<file path="config.mk">
export PLATFORM = asap7
export DESIGN_NAME = hazard_ctrl
export DESIGN_NICKNAME = d
export VERILOG_FILES = /design/src/rtl/hazard_ctrl_pkg.sv /design/src/rtl/hazard_md_seq.sv /design/src/rtl/hazard_ctrl.sv
export SDC_FILE = /design/constraint.sdc
export NUM_CORES = 1
export LEC_CHECK = 0
export BUFFER_PORTS_ARGS = -buffer_cell BUFx4_ASAP7_75t_R
export CORE_MARGIN = 1.5
export CORE_UTILIZATION = 25
export CORNER = TC
export CTS_BUF_LIST = BUFx4_ASAP7_75t_R
export DETAILED_ROUTE_END_ITERATION = 10
export HOLD_SLACK_MARGIN = 6.0
export SYNTH_ARGS = -nofsm -noshare
export SYNTH_HDL_FRONTEND = slang
export SYNTH_SLANG_ARGS = --single-unit
</file>
<file path="constraint.sdc">
# times in ps, capacitances in fF
create_clock -name clk -period 190 [get_ports clk]
set_input_delay 19 -clock clk [delete_from_list [all_inputs] [get_ports clk]]
set_output_delay 19 -clock clk [all_outputs]
set_load 2 [all_outputs]
</file>
<file path="src/rtl/hazard_ctrl_pkg.sv">
// hazard_ctrl_pkg
//   Shared definitions for the pipeline hazard controller: the state encoding
//   of the mul/div sequencer, the MemToReg code that marks a load, and the
//   register-zero constant used to suppress hazards on $zero.
package hazard_ctrl_pkg;

  typedef enum logic {
    HZ_RUN     = 1'b0,
    HZ_MD_WAIT = 1'b1
  } hz_state_e;

  localparam logic [1:0] MEM_TO_REG_LOAD = 2'b01;
  localparam logic [4:0] REG_ZERO        = 5'd0;

endpackage

</file>
<file path="src/rtl/hazard_md_seq.sv">
// hazard_md_seq
//   Multiply/divide sequencer. Holds the EX stage frozen for MD_LATENCY-1
//   cycles after a mul/div enters EX, then raises md_done for one cycle.
//   Ports:
//     clk, reset  - pipeline clock, synchronous active-high reset
//     md_req      - mul/div instruction present in EX (ignored in MD_WAIT)
//     md_busy     - stall cycle in progress
//     md_done     - result valid this cycle; EX advances
module hazard_md_seq
  import hazard_ctrl_pkg::*;
#(
  parameter int unsigned MD_LATENCY = 4
) (
  input  logic clk,
  input  logic reset,
  input  logic md_req,
  output logic md_busy,
  output logic md_done
);

  localparam int unsigned    CNT_W    = $clog2(MD_LATENCY);
  localparam logic [CNT_W-1:0] CNT_LOAD = CNT_W'(MD_LATENCY - 2);

  hz_state_e        state, state_nx;
  logic [CNT_W-1:0] cnt, cnt_nx;

  always_ff @(posedge clk) begin
    if (reset) begin
      state <= HZ_RUN;
      cnt   <= '0;
    end else begin
      state <= state_nx;
      cnt   <= cnt_nx;
    end
  end

  // Outputs are suppressed while reset is high so the pipeline sees nominal
  // controls even if reset lands in the middle of a sequence.
  always_comb begin
    state_nx = state;
    cnt_nx   = cnt;
    md_busy  = 1'b0;
    md_done  = 1'b0;
    if (!reset) begin
      case (state)
        HZ_RUN: begin
          if (md_req) begin
            md_busy  = 1'b1;
            cnt_nx   = CNT_LOAD;
            state_nx = HZ_MD_WAIT;
          end
        end
        HZ_MD_WAIT: begin
          if (cnt != '0) begin
            md_busy = 1'b1;
            cnt_nx  = cnt - CNT_W'(1);
          end else begin
            md_done  = 1'b1;
            state_nx = HZ_RUN;
          end
        end
      endcase
    end
  end

endmodule

</file>
<file path="src/rtl/hazard_ctrl.sv">
// hazard_ctrl
//   Pipeline hazard and sequencing controller for the five-stage CPU.
//   Drives PC / IF/ID / ID/EX write enables and flushes for load-use stalls,
//   taken branches, jumps and fixed-latency mul/div freezes.
//   Ports:
//     clk, reset                 - clock, synchronous active-high reset
//     ID_rs, ID_rt, ID_UsesRt    - operands of the instruction in ID
//     ID_Jump                    - jump resolved in ID
//     EX_rd, EX_MemRead          - destination / load flag of EX instruction
//     EX_BranchTaken, EX_MulDiv  - branch taken / mul-div in EX
//     PC_Write, IFID_Write, IFID_Flush, IDEX_Write, IDEX_Flush, EXMEM_Flush
//     MD_Busy, MD_Done           - mul/div stall / completion
//     Stall_Cnt, Flush_Cnt       - statistics, present only with
//                                  HAZARD_STATS_EN defined
module hazard_ctrl
  import hazard_ctrl_pkg::*;
#(
  parameter int unsigned MD_LATENCY = 4
`ifdef HAZARD_STATS_EN
  ,
  parameter int unsigned STAT_W     = 32
`endif
) (
  input  logic       clk,
  input  logic       reset,
  input  logic [4:0] ID_rs,
  input  logic [4:0] ID_rt,
  input  logic       ID_UsesRt,
  input  logic       ID_Jump,
  input  logic [4:0] EX_rd,
  input  logic       EX_MemRead,
  input  logic       EX_BranchTaken,
  input  logic       EX_MulDiv,
  output logic       PC_Write,
  output logic       IFID_Write,
  output logic       IFID_Flush,
  output logic       IDEX_Write,
  output logic       IDEX_Flush,
  output logic       EXMEM_Flush,
  output logic       MD_Busy,
  output logic       MD_Done
`ifdef HAZARD_STATS_EN
  ,
  output logic [STAT_W-1:0] Stall_Cnt,
  output logic [STAT_W-1:0] Flush_Cnt
`endif
);

  logic load_use;

  assign load_use = EX_MemRead && (EX_rd != REG_ZERO) &&
                    ((EX_rd == ID_rs) || (ID_UsesRt && (EX_rd == ID_rt)));

  hazard_md_seq #(
    .MD_LATENCY(MD_LATENCY)
  ) u_md_seq (
    .clk    (clk),
    .reset  (reset),
    .md_req (EX_MulDiv),
    .md_busy(MD_Busy),
    .md_done(MD_Done)
  );

  // The done cycle falls through to the normal priority chain: the mul/div
  // term is carried entirely by MD_Busy.
  always_comb begin
    PC_Write    = 1'b1;
    IFID_Write  = 1'b1;
    IFID_Flush  = 1'b0;
    IDEX_Write  = 1'b1;
    IDEX_Flush  = 1'b0;
    EXMEM_Flush = 1'b0;
    if (!reset) begin
      if (MD_Busy) begin
        PC_Write    = 1'b0;
        IFID_Write  = 1'b0;
        IDEX_Write  = 1'b0;
        EXMEM_Flush = 1'b1;
      end else if (EX_BranchTaken) begin
        IFID_Flush = 1'b1;
        IDEX_Flush = 1'b1;
      end else if (load_use) begin
        // A jump in ID waits out the stall; it is flushed next cycle.
        PC_Write   = 1'b0;
        IFID_Write = 1'b0;
        IDEX_Flush = 1'b1;
      end else if (ID_Jump) begin
        IFID_Flush = 1'b1;
      end
    end
  end

`ifdef HAZARD_STATS_EN
  always_ff @(posedge clk) begin
    if (reset) begin
      Stall_Cnt <= '0;
      Flush_Cnt <= '0;
    end else begin
      if (!PC_Write)  Stall_Cnt <= Stall_Cnt + STAT_W'(1);
      if (IFID_Flush) Flush_Cnt <= Flush_Cnt + STAT_W'(1);
    end
  end
`endif

endmodule
</file>
==> results.txt, run 1 <==
Nets: 108
Post-CTS Resized: 0
insertion delay to the later sink of the worst-skew pair: 44 ps
CTS HTree Levels: 1
M4 wire length: 12 microns
critical path type: register to primary output
startpoint types: register
GRT Total Usage: 3.10%
delay of the slowest cell on the worst path: 55 ps
Netlist cell types: 18
crit end category: primary output
Die Wd: 7.67 microns
fin area: 10.3 sq um
CTS buffer count: 3
Placed Instance Area: 9.86 sq um
failing checks: negative setup slack
number of diodes: 0
Fillers: 128
CTS Root Cell: BUFx4
CP cell instances: INVx2 > AND3x2 > OR3x1 > OA21x2 > BUFx4
WL/cell: 1.23 microns
Sw Ratio: 22.9%
relative slew slack: 90.6%
Power, Total: 119 uW
first-pass GRT wire length: 226 microns
max cap viols: 0
final setup margin: -57.0 ps
initial core utilization: 27.2%
Worst Setup SP: u_md_seq.state
# port buffers: 29
worst min-delay path class: input port to register
vias in the first global route: 584
Routed WL: 144 microns
Max rail drop VDD: 2100 uV
RSZ-0062 raised after global routing: true
largest net degree at the start of global routing: 6
P_sw: 27.3 uW
Post CTS Setup Buffer Count: 0
DRT iter0 DRCs: 2
Layout Cells excl Fill: 117
share of cells above drive strength 1: 76.5%
Syn Inst Count: 46
sequential share of the synthesized area: 16.0%
reg2reg end: u_md_seq.state
gpl congestion: 0.457
Clock Sinks: 3
clock power share: 38.7%
P&R area growth vs syn: 89.6%
Internal: 91.9 uW
M2 WL: 43 microns
worst flop-to-flop path startpoint: u_md_seq.state
most common cell after layout, fill and taps aside: BUFx4
worst path arrival time: 228 ps
CP max-delay cell: DFFHQNx1
crit path capture: PC_Write
period utilisation layout: 130%
most frequent cells in the layout: BUFx4, XNOR2x2, BUFx3, OR3x1
Overflow after GRT: 0
CP Max Fanout: 5
power density cells: 11,500 mW/mm^2
post-DP HPWL: 137 microns
Seq pwr share: 18.0%
Rows: 16
fmax: 4050 MHz
Synth Cell Area: 5.45 sq um
DRT Pass-1 Iters: 2
status: complete, but fails checks
Die Area: 58.8 sq um
Final Hold Fails: 0
CTS clock-pin slew for the worst setup and hold paths: 10 ps
average size of a mapped cell: 0.119 sq um
leakage power figure: 0.00978 uW
syn_nets: 68
Critical Path RT: 171 ps
core area: 20.1 sq um
worst slew pin tran: 29.9 ps
max-slew violation count: 0
CTS tree: done
Vias/cell: 4.79
skew final: 0.592 ps
Die Y: 7.67 microns
# setup viols final: 8
Final min period: 247 ps
Antenna Nets Post-Route: 0
Reg2Reg Depth: 4
vias after detailed routing: 561
Clock Path Buffers: 2
Seq cells post-synth: 3
combinational share of power: 43.2%
r2r setup slk: 33 ps
M3 WL post-DR: 57 microns
post-placement cell count: 112
Warnings, synthesis: 1
I/O pin count: 30
drt drc: 0
## power groups by stage
stage          clock, uW  combinational, uW  sequential [uW]
6_report            46.1               51.5             21.5
3_3_place_gp           0               51.7             21.9
4_1_cts             46.6               52.2             21.5
5_1_grt             47.8               53.6             21.6
3_5_place_dp           0               51.7             21.9
2_1_floorplan          0               26.1             22.1
## worst max-delay path: cells and delay by family (launching register included)
kind | cells | cell delay, ps
simple gates | 2 | 61
flops | 1 | 55
buf+inv | 2 | 41
compound gates | 1 | 26
## flip-flops by register name, summed over array words and instances (netlist names)
register,count
u_md_seq.state,1
u_md_seq.cnt,2
## kinds of logic after synthesis
| group | share of synthesized area, % |
|---|---|
| and+or+nand+nor | 27.0 |
| AOI/OAI and AO/OA | 21.7 |
| xor gates and xnor gates | 29.4 |
| buffers and inverters | 5.88 |
| DFF | 16.0 |
## how the worst min path moves through the flow
stage	from	end	slack (ps)	cells after the start
after floorplan	reset	u_md_seq.cnt[0]	14	1
after CTS	reset	u_md_seq.cnt[1]	10	3
after detailed placement	reset	u_md_seq.cnt[1]	42	2
final	reset	u_md_seq.cnt[1]	10	3
after global routing	reset	u_md_seq.cnt[0]	11	3
after global placement	reset	u_md_seq.cnt[0]	42	2
## routing by layer
metal  GRT usage (%)  up-vias  part of all wire, %
M1                 -      236                    -
M2              4.75      266                   30
M3              5.39       35                   40
M4              1.34       24                  8.3
M5              4.09        0                   20
M6                 0        0                    0
M7                 0        -                    0
## area by class of cell
| cell class | count | area [sq um] | area share [%] |
|---|---|---|---|
| multi-input cells | 37 | 4.27 | 41.3 |
| clock buffers | 4 | 0.408 | 3.95 |
| flip-flops and latches | 3 | 0.875 | 8.46 |
| inverters | 4 | 0.204 | 1.97 |
| well taps | 32 | 0.933 | 9.03 |
| repair buffers | 37 | 3.65 | 35.3 |
## cells in the mapped netlist (all sizes together)
master	n	area, sq um
NAND2	2	0.175
NOR2	1	0.0875
OA211	3	0.350
OR3	4	0.350
AOI21	3	0.350
INV	4	0.175
AND4	1	0.102
XNOR2	10	1.60
AND3	1	0.0875
AND5	1	0.117
OR2	2	0.175
BUF	2	0.146
DFFHQN	3	0.875
AO21	3	0.277
AND2	3	0.262
OR5	1	0.117
OA21	2	0.204
## timing repair
action | in CTS | in global routing
endpoints found under the hold margin | 2 | 0
endpoints found under the setup margin | 8 | 8
hold buffers | 1 | 0
## stage by stage
stage	hold slack [ps]	TNS [ps]	setup slack, ps	util, %
4_1_cts	10.4	-380	-58.1	51.5
6_report	10.3	-372	-57.0	51.5
3_3_place_gp	41.8	-107	-28.9	49.1
2_1_floorplan	13.7	-31.5	-22.0	-
3_5_place_dp	41.8	-108	-29.8	49.1
5_1_grt	11.2	-416	-63.0	51.5
Note: power is estimated with default switching activity, not from simulation.
==> inputs of run 2 (changes only) <==
--- a/config.mk
+++ b/config.mk
@@ -12,6 +12,7 @@
 export CTS_BUF_LIST = BUFx4_ASAP7_75t_R
 export DETAILED_ROUTE_END_ITERATION = 10
 export HOLD_SLACK_MARGIN = 6.0
+export REMOVE_ABC_BUFFERS = 1
 export SYNTH_ARGS = -nofsm -noshare
 export SYNTH_HDL_FRONTEND = slang
 export SYNTH_SLANG_ARGS = --single-unit
==> run 2 against run 1 <==
Cell area shrank 0.14%. The flow still finishes with violations (negative setup slack). Combinational power grew 1%. First-iteration DRC count is 100% lower. Setup slack better by 1.2 ps. Flip-flop and latch count unchanged. Critical path type unchanged. Hold slack lost 0.30 ps. Global-route usage up 0.15 points. Final cell count is the same. Via count is 3.4% higher. Critical path depth unchanged. Utilization decreased by 0.073 points.
==> results.txt, run 2 (same netlist as run 1, synthesis figures left out) <==
post-DP HPWL: 137 microns (about the same)
# port buffers: 29 (unchanged)
initial core utilization: 27.2% (unchanged)
largest net degree at the start of global routing: 6 (unchanged)
Die Y: 7.67 microns (unchanged)
r2r setup slk: 13 ps (was 33 ps)
insertion delay to the later sink of the worst-skew pair: 44 ps (about the same)
biggest regs: u_md_seq.cnt: 2 flops, u_md_seq.state: 1 flops (unchanged)
critical path type: register to primary output (unchanged)
vias in the first global route: 601 (was 584)
CTS tree: done (unchanged)
CTS buffer count: 3 (unchanged)
CTS Root Cell: BUFx4 (unchanged)
worst slew pin tran: 35.8 ps (was 29.9 ps)
# setup viols final: 8 (unchanged)
Worst Hold Endpoint: u_md_seq.cnt[1] (unchanged)
max FFs per register: 2 (unchanged)
worst path arrival time: 227 ps (was 228 ps)
fin area: 10.3 sq um (about the same)
CP Max Fanout: 5 (unchanged)
hold path depth: 3 (unchanged)
CTS HTree Levels: 1 (unchanged)
Die Area: 58.8 sq um (unchanged)
Critical Path RT: 171 ps (about the same)
number of diodes: 0 (unchanged)
reg2reg end: u_md_seq.cnt[0] (was u_md_seq.state)
vias after detailed routing: 580 (was 561)
max cap viols: 0 (unchanged)
Fin Setup TNS: -383 ps (was -372 ps)
relative slew slack: 88.8% (was 90.6%)
CTS clock-pin slew for the worst setup and hold paths: 10 ps (about the same)
most common cell after layout, fill and taps aside: BUFx4 (unchanged)
startpoint types: register (unchanged)
first-pass GRT wire length: 243 microns (was 226 microns)
GRT Total Usage: 3.24% (was 3.10%)
drt drc: 0 (unchanged)
power density cells: 11,700 mW/mm^2 (was 11,500 mW/mm^2)
DRT iter0 DRCs: 0 (was 2)
max-slew violation count: 0 (unchanged)
status: complete, but fails checks (unchanged)
most frequent cells in the layout: BUFx4, XNOR2x2, BUFx3, OR3x1 (unchanged)
DRT Pass-1 Iters: 1 (was 2)
P&R area growth vs syn: 89.3% (was 89.6%)
core area: 20.1 sq um (unchanged)
Die Wd: 7.67 microns (unchanged)
Max rail drop VDD: 2120 uV (was 2100 uV)
Rows: 16 (unchanged)
period utilisation layout: 129% (was 130%)
I/O pin count: 30 (unchanged)
Routed WL: 152 microns (was 144 microns)
gpl congestion: 0.489 (was 0.457)
Final min period: 246 ps (was 247 ps)
WL/cell: 1.30 microns (was 1.23 microns)
worst min-delay path class: input port to register (unchanged)
Hold Path Origin: EX_MulDiv (was reset)
worst flop-to-flop path startpoint: u_md_seq.state (unchanged)
Placed Instance Area: 9.64 sq um (was 9.86 sq um)
Vias/cell: 4.96 (was 4.79)
largest register by flop count: u_md_seq.cnt (unchanged)
Overflow after GRT: 0 (unchanged)
failing checks: negative setup slack (unchanged)
Final Hold Fails: 0 (unchanged)
hold_ws: 9.96 ps (was 10.3 ps)
crit end category: primary output (unchanged)
Nets: 108 (unchanged)
leakage power figure: 0.00971 uW (was 0.00978 uW)
skew final: 0.699 ps (was 0.592 ps)
share of cells above drive strength 1: 75.3% (was 76.5%)
Clock Sinks: 3 (unchanged)
RSZ-0062 raised after global routing: true (unchanged)
dpl ws: -29.9 ps (was -29.8 ps)
fmax: 4070 MHz (was 4050 MHz)
Reg2Reg Depth: 6 (was 4)
final setup margin: -55.9 ps (was -57.0 ps)
Clock Path Buffers: 2 (unchanged)
Antenna Nets Post-Route: 0 (unchanged)
run 2: cell count changes in the layout (fill, tap and decap cells not counted):
cell,change
INVx1,+1
INVx2,-1
run 2: worst max path at each step:
stage	start	to	slack, ps
global route	u_md_seq.state	PC_Write	-62
global placement	EX_rd[4]	IDEX_Flush	-30
floorplan	u_md_seq.state	IFID_Write	-6
CTS	u_md_seq.state	IFID_Write	-56
detailed placement	EX_rd[4]	IDEX_Flush	-30
finish	u_md_seq.state	IFID_Write	-56
run 2: power breakdown:
group,leakage (uW),internal [uW],switching [uW],total (uW)
Combinational,0.00855,34.8,17.4,52.2
Clock,0.000477,37.1,9.46,46.6
Sequential,0.000676,20.6,1.09,21.6
Total,0.00971,92.5,28.0,120
run 2: per-layer routing:
layer | vias to the layer above | wire length (microns) | track usage [%]
M1 | 236 | - | -
M2 | 276 | 45 | 4.94
M3 | 39 | 60 | 5.60
M4 | 27 | 16 | 1.76
M5 | 2 | 29 | 4.02
M6 | 0 | 0 | 0
M7 | - | 0 | 0
run 2: cell type report:
cell class	instances	area (sq um)
timing repair buffer	37	3.65
sequential	3	0.875
inverter	4	0.190
fill	136	9.74
clock buffer	4	0.408
multi-input combinational	37	4.27
tap	32	0.933
run 2: per-stage QoR:
stage,power (uW),cells,utilization (%)
6_report,120,117,51.5
5_1_grt,125,117,51.5
4_1_cts,121,116,51.0
3_5_place_dp,72.4,110,48.0
3_3_place_gp,72.2,110,48.0
2_1_floorplan,46.6,44,-
run 2: what timing repair did:
action                                  in CTS  in global routing
setup buffers                                1                  1
hold buffers                                 1                  0
pin swaps                                    1                  0
endpoints found under the setup margin       8                  8
resized for setup                            2                  0
endpoints found under the hold margin        2                  0
run 2: worst max-delay path, stage by stage, from the launching register on:
cell,delay [ps]
DFFHQNx1,55
INVx2,16
AND3x2,36
OR3x1,25
OA21x2,26
BUFx4,25
==> inputs of run 3 (changes only) <==
--- a/config.mk
+++ b/config.mk
@@ -13,6 +13,9 @@
 export DETAILED_ROUTE_END_ITERATION = 10
 export HOLD_SLACK_MARGIN = 6.0
 export REMOVE_ABC_BUFFERS = 1
+export SETUP_SLACK_MARGIN = 20.0
 export SYNTH_ARGS = -nofsm -noshare
 export SYNTH_HDL_FRONTEND = slang
+export SYNTH_HIERARCHICAL = 1
+export SYNTH_MINIMUM_KEEP_SIZE = 0
 export SYNTH_SLANG_ARGS = --single-unit
==> run 3 against run 2 <==
The flow still finishes with violations (negative setup slack). Die area down 1.1%. Sequential share of layout area down 0.29 points. Largest cell class is now buffers. First-iteration DRC count up 4. Maximum frequency down 12%.
==> results.txt, run 3 <==
status: complete, but fails checks (unchanged)
failing checks: negative setup slack (unchanged)
most common cell after layout, fill and taps aside: BUFx4 (unchanged)
relative slew slack: 89.8% (was 88.8%)
largest register by flop count: u_md_seq/cnt (was u_md_seq.cnt)
r2r setup slk: 8 ps (was 13 ps)
max cap viols: 0 (unchanged)
DRT Pass-1 Iters: 2 (was 1)
Seq cells post-synth: 3 (unchanged)
critical path type: register to primary output (unchanged)
final setup margin: -88.7 ps (was -55.9 ps)
max-slew violation count: 0 (unchanged)
Die Area: 58.2 sq um (was 58.8 sq um)
CP Buf/Inv Count: 3 (was 2)
Overflow after GRT: 0 (unchanged)
skew final: 0.861 ps (was 0.699 ps)
WL/cell: 1.27 microns (was 1.30 microns)
post-placement cell count: 113 (was 110)
period utilisation layout: 147% (was 129%)
fmax: 3590 MHz (was 4070 MHz)
Clock Path Buffers: 2 (unchanged)
CTS clock-pin slew for the worst setup and hold paths: 10 ps (about the same)
Clock Sinks: 3 (unchanged)
vias in the first global route: 565 (was 601)
crit path capture: IFID_Flush (was IFID_Write)
gpl congestion: 0.477 (was 0.489)
worst min-delay path class: input port to register (unchanged)
first-pass GRT wire length: 255 microns (was 243 microns)
Sw Ratio: 23.4% (was 23.2%)
Commonest cells post-synth: XOR2x2, INVx1, OA21x2, NAND2x1, OR3x1 (was XNOR2x2, INVx1, OR3x1)
Synth async-reset ratio: 0% (unchanged)
Worst Setup SP: u_md_seq/cnt[1] (was u_md_seq.state)
Internal: 93.4 uW (was 92.5 uW)
Area contributors post-synth: XOR2x2, DFFHQNx1, OA21x2, NAND2x1, OR3x1 (was XNOR2x2, DFFHQNx1, AOI21x1, OA211x2, OR3x1)
Final min period: 279 ps (was 246 ps)
Netlist cell types: 18 (unchanged)
Critical Path RT: 171 ps (about the same)
CTS buffer count: 3 (unchanged)
P_sw: 28.5 uW (was 28.0 uW)
worst path arrival time: 260 ps (was 227 ps)
CP Max Fanout: 5 (unchanged)
number of diodes: 0 (unchanged)
Synth Cell Area: 5.35 sq um (was 5.45 sq um)
CP cell instances: INVx2 > OR3x1 > OA211x2 > INVx1 > OA211x2 > OA21x2 > BUFx6f (was INVx2 > AND3x2 > OR3x1 > OA21x2 > BUFx4)
max FFs per register: 2 (unchanged)
initial core utilization: 27.0% (was 27.2%)
Vias/cell: 4.42 (was 4.96)
clock power share: 38.6% (was 38.7%)
combinational share of power: 43.7% (was 43.4%)
CP max-delay cell: DFFHQNx1 (unchanged)
CTS Hold Bufs: 0 (was 1)
# port buffers: 29 (unchanged)
Routed WL: 151 microns (was 152 microns)
CP Depth: 7 (was 5)
delay of the slowest cell on the worst path: 57 ps (was 55 ps)
Warnings, synthesis: 33 (was 1)
Final Hold Fails: 0 (unchanged)
worst flop-to-flop path startpoint: u_md_seq/cnt[1] (was u_md_seq.state)
Seq pwr share: 17.7% (was 18.0%)
CTS tree: done (unchanged)
most frequent CP cell: OA211x2
Nets: 110 (was 108)
CTS Root Cell: BUFx4 (unchanged)
average size of a mapped cell: 0.116 sq um (was 0.119 sq um)
dpl ws: -51.4 ps (was -29.9 ps)
RSZ-0062 raised after global routing: true (unchanged)
post-DP HPWL: 138 microns (was 137 microns)
core area: 19.8 sq um (was 20.1 sq um)
P&R area growth vs syn: 99.7% (was 89.3%)
vias after detailed routing: 526 (was 580)
sequential share of the synthesized area: 16.3% (was 16.0%)
# setup viols final: 8 (unchanged)
DRT iter0 DRCs: 4 (was 0)
I/O pin count: 30 (unchanged)
Die Y: 7.63 microns (was 7.67 microns)
startpoint types: register (unchanged)
crit end category: primary output (unchanged)
top-count cell post-synth: XOR2x2 (was XNOR2x2)
share of cells above drive strength 1: 72.4% (was 75.3%)
Reg2Reg Depth: 5 (was 6)
reg2reg end: u_md_seq/state (was u_md_seq.cnt[0])
Hold Path Origin: EX_MulDiv (unchanged)
area leader, netlist: XOR2x2 (was XNOR2x2)
power density cells: 11,400 mW/mm^2 (was 11,700 mW/mm^2)
insertion delay to the later sink of the worst-skew pair: 44 ps (about the same)
leakage power figure: 0.0106 uW (was 0.00971 uW)
Syn Inst Count: 46 (unchanged)
worst slew pin tran: 32.6 ps (was 35.8 ps)
Layout Cells excl Fill: 119 (was 117)
Fillers: 113 (was 136)
Rows: 16 (unchanged)
Antenna Nets Post-Route: 0 (unchanged)
biggest regs: u_md_seq/cnt: 2 flops, u_md_seq/state: 1 flops (was u_md_seq.cnt: 2 flops, u_md_seq.state: 1 flops)
Max rail drop VDD: 3530 uV (was 2120 uV)
Crit path max-delay family: compound AO/OA/AOI/OAI gates (was simple AND/OR/NAND/NOR gates)
post-synth top area share: 24.0% (was 29.4%)
largest net degree at the start of global routing: 7 (was 6)
drt drc: 0 (unchanged)
Die Wd: 7.63 microns (was 7.67 microns)
Most used DFF post-synth: DFFHQNx1 (unchanged)
CTS HTree Levels: 1 (unchanged)
most frequent cells in the layout: BUFx4, XOR2x2, BUFx3, INVx1, BUFx6f (was BUFx4, XNOR2x2, BUFx3, OR3x1)
GRT Total Usage: 3.48% (was 3.24%)
[run 3: cell types whose count changed after synthesis, moves of 3 or more]
cell | before | now
AND2x2 | 3 | 0
XOR2x2 | 0 | 8
OA21x2 | 2 | 5
AOI21x1 | 3 | 0
XNOR2x2 | 10 | 1
[run 3: how the worst min path moves through the flow]
stage | end | slack [ps] | cells after the start
after floorplan | u_md_seq/cnt[0] | 29 | 2
after detailed placement | u_md_seq/cnt[0] | 56 | 3
after global routing | u_md_seq/cnt[0] | 11 | 3
final | u_md_seq/cnt[0] | 10 | 3
after global placement | u_md_seq/cnt[0] | 57 | 3
after CTS | u_md_seq/cnt[0] | 10 | 3
[run 3: cells by family (layout without fill, tap and decap cells)]
| group | Yosys count | in the layout | share of synthesized area, % |
|---|---|---|---|
| AOI/OAI and AO/OA | 8 | 8 | 16.1 |
| xor gates and xnor gates | 10 | 10 | 30.2 |
| buffers and inverters | 9 | 50 | 8.45 |
| DFF | 3 | 3 | 16.3 |
| and+or+nand+nor | 16 | 16 | 28.9 |
[run 3: repair_timing]
action                                  CTS  global route
endpoints found under the hold margin     0             0
gates resized for setup                  13             1
endpoints found under the setup margin    8             9
pin swaps                                 4             0
setup buffers                             1             1
[run 3: layout make-up]
type,instances,area [sq um],area share (%)
Inverter,8,0.379,3.55
Tap cell,32,0.933,8.73
Timing Repair Buffer,38,4.07,38.1
Clock buffer,4,0.408,3.82
Multi-Input combinational cell,34,4.02,37.7
Sequential cell,3,0.875,8.19
[run 3: per-stage QoR]
| stage | hold slack (ps) | utilization (%) | TNS (ps) | instance area, sq um | total power, uW |
|---|---|---|---|---|---|
| after floorplan | 29.1 | - | -169 | 5.28 | 45.0 |
| after global placement | 56.6 | 49.3 | -204 | 9.78 | 70.8 |
| after detailed placement | 56.3 | 49.3 | -219 | 9.78 | 70.8 |
| after CTS | 9.90 | 53.2 | -538 | 10.5 | 121 |
| after global routing | 10.6 | 53.9 | -614 | 10.7 | 126 |
| final | 10.2 | 53.9 | -554 | 10.7 | 122 |
[run 3: power groups by stage]
stage	combinational, uW	clock, uW	sequential (uW)
2_1_floorplan	22.5	0	22.4
3_3_place_gp	48.8	0	22.0
3_5_place_dp	48.8	0	22.0
4_1_cts	52.2	47.4	21.6
5_1_grt	55.5	48.8	21.7
6_report	53.3	47.1	21.6
[run 3: worst register-to-register path, stage by stage, from the launching register on]
cell	delay, ps
DFFHQNx1	57
INVx2	11
OR3x1	28
OA211x2	43
BUFx3	23
BUFx6f	17
[run 3: layer usage]
layer / wire (microns) / global-route usage, %
M2: 53 / 5.85
M7: 0 / 0
M4: 28 / 4.23
M3: 61 / 6.07
M6: 0 / 0
M5: 7 / 1.22
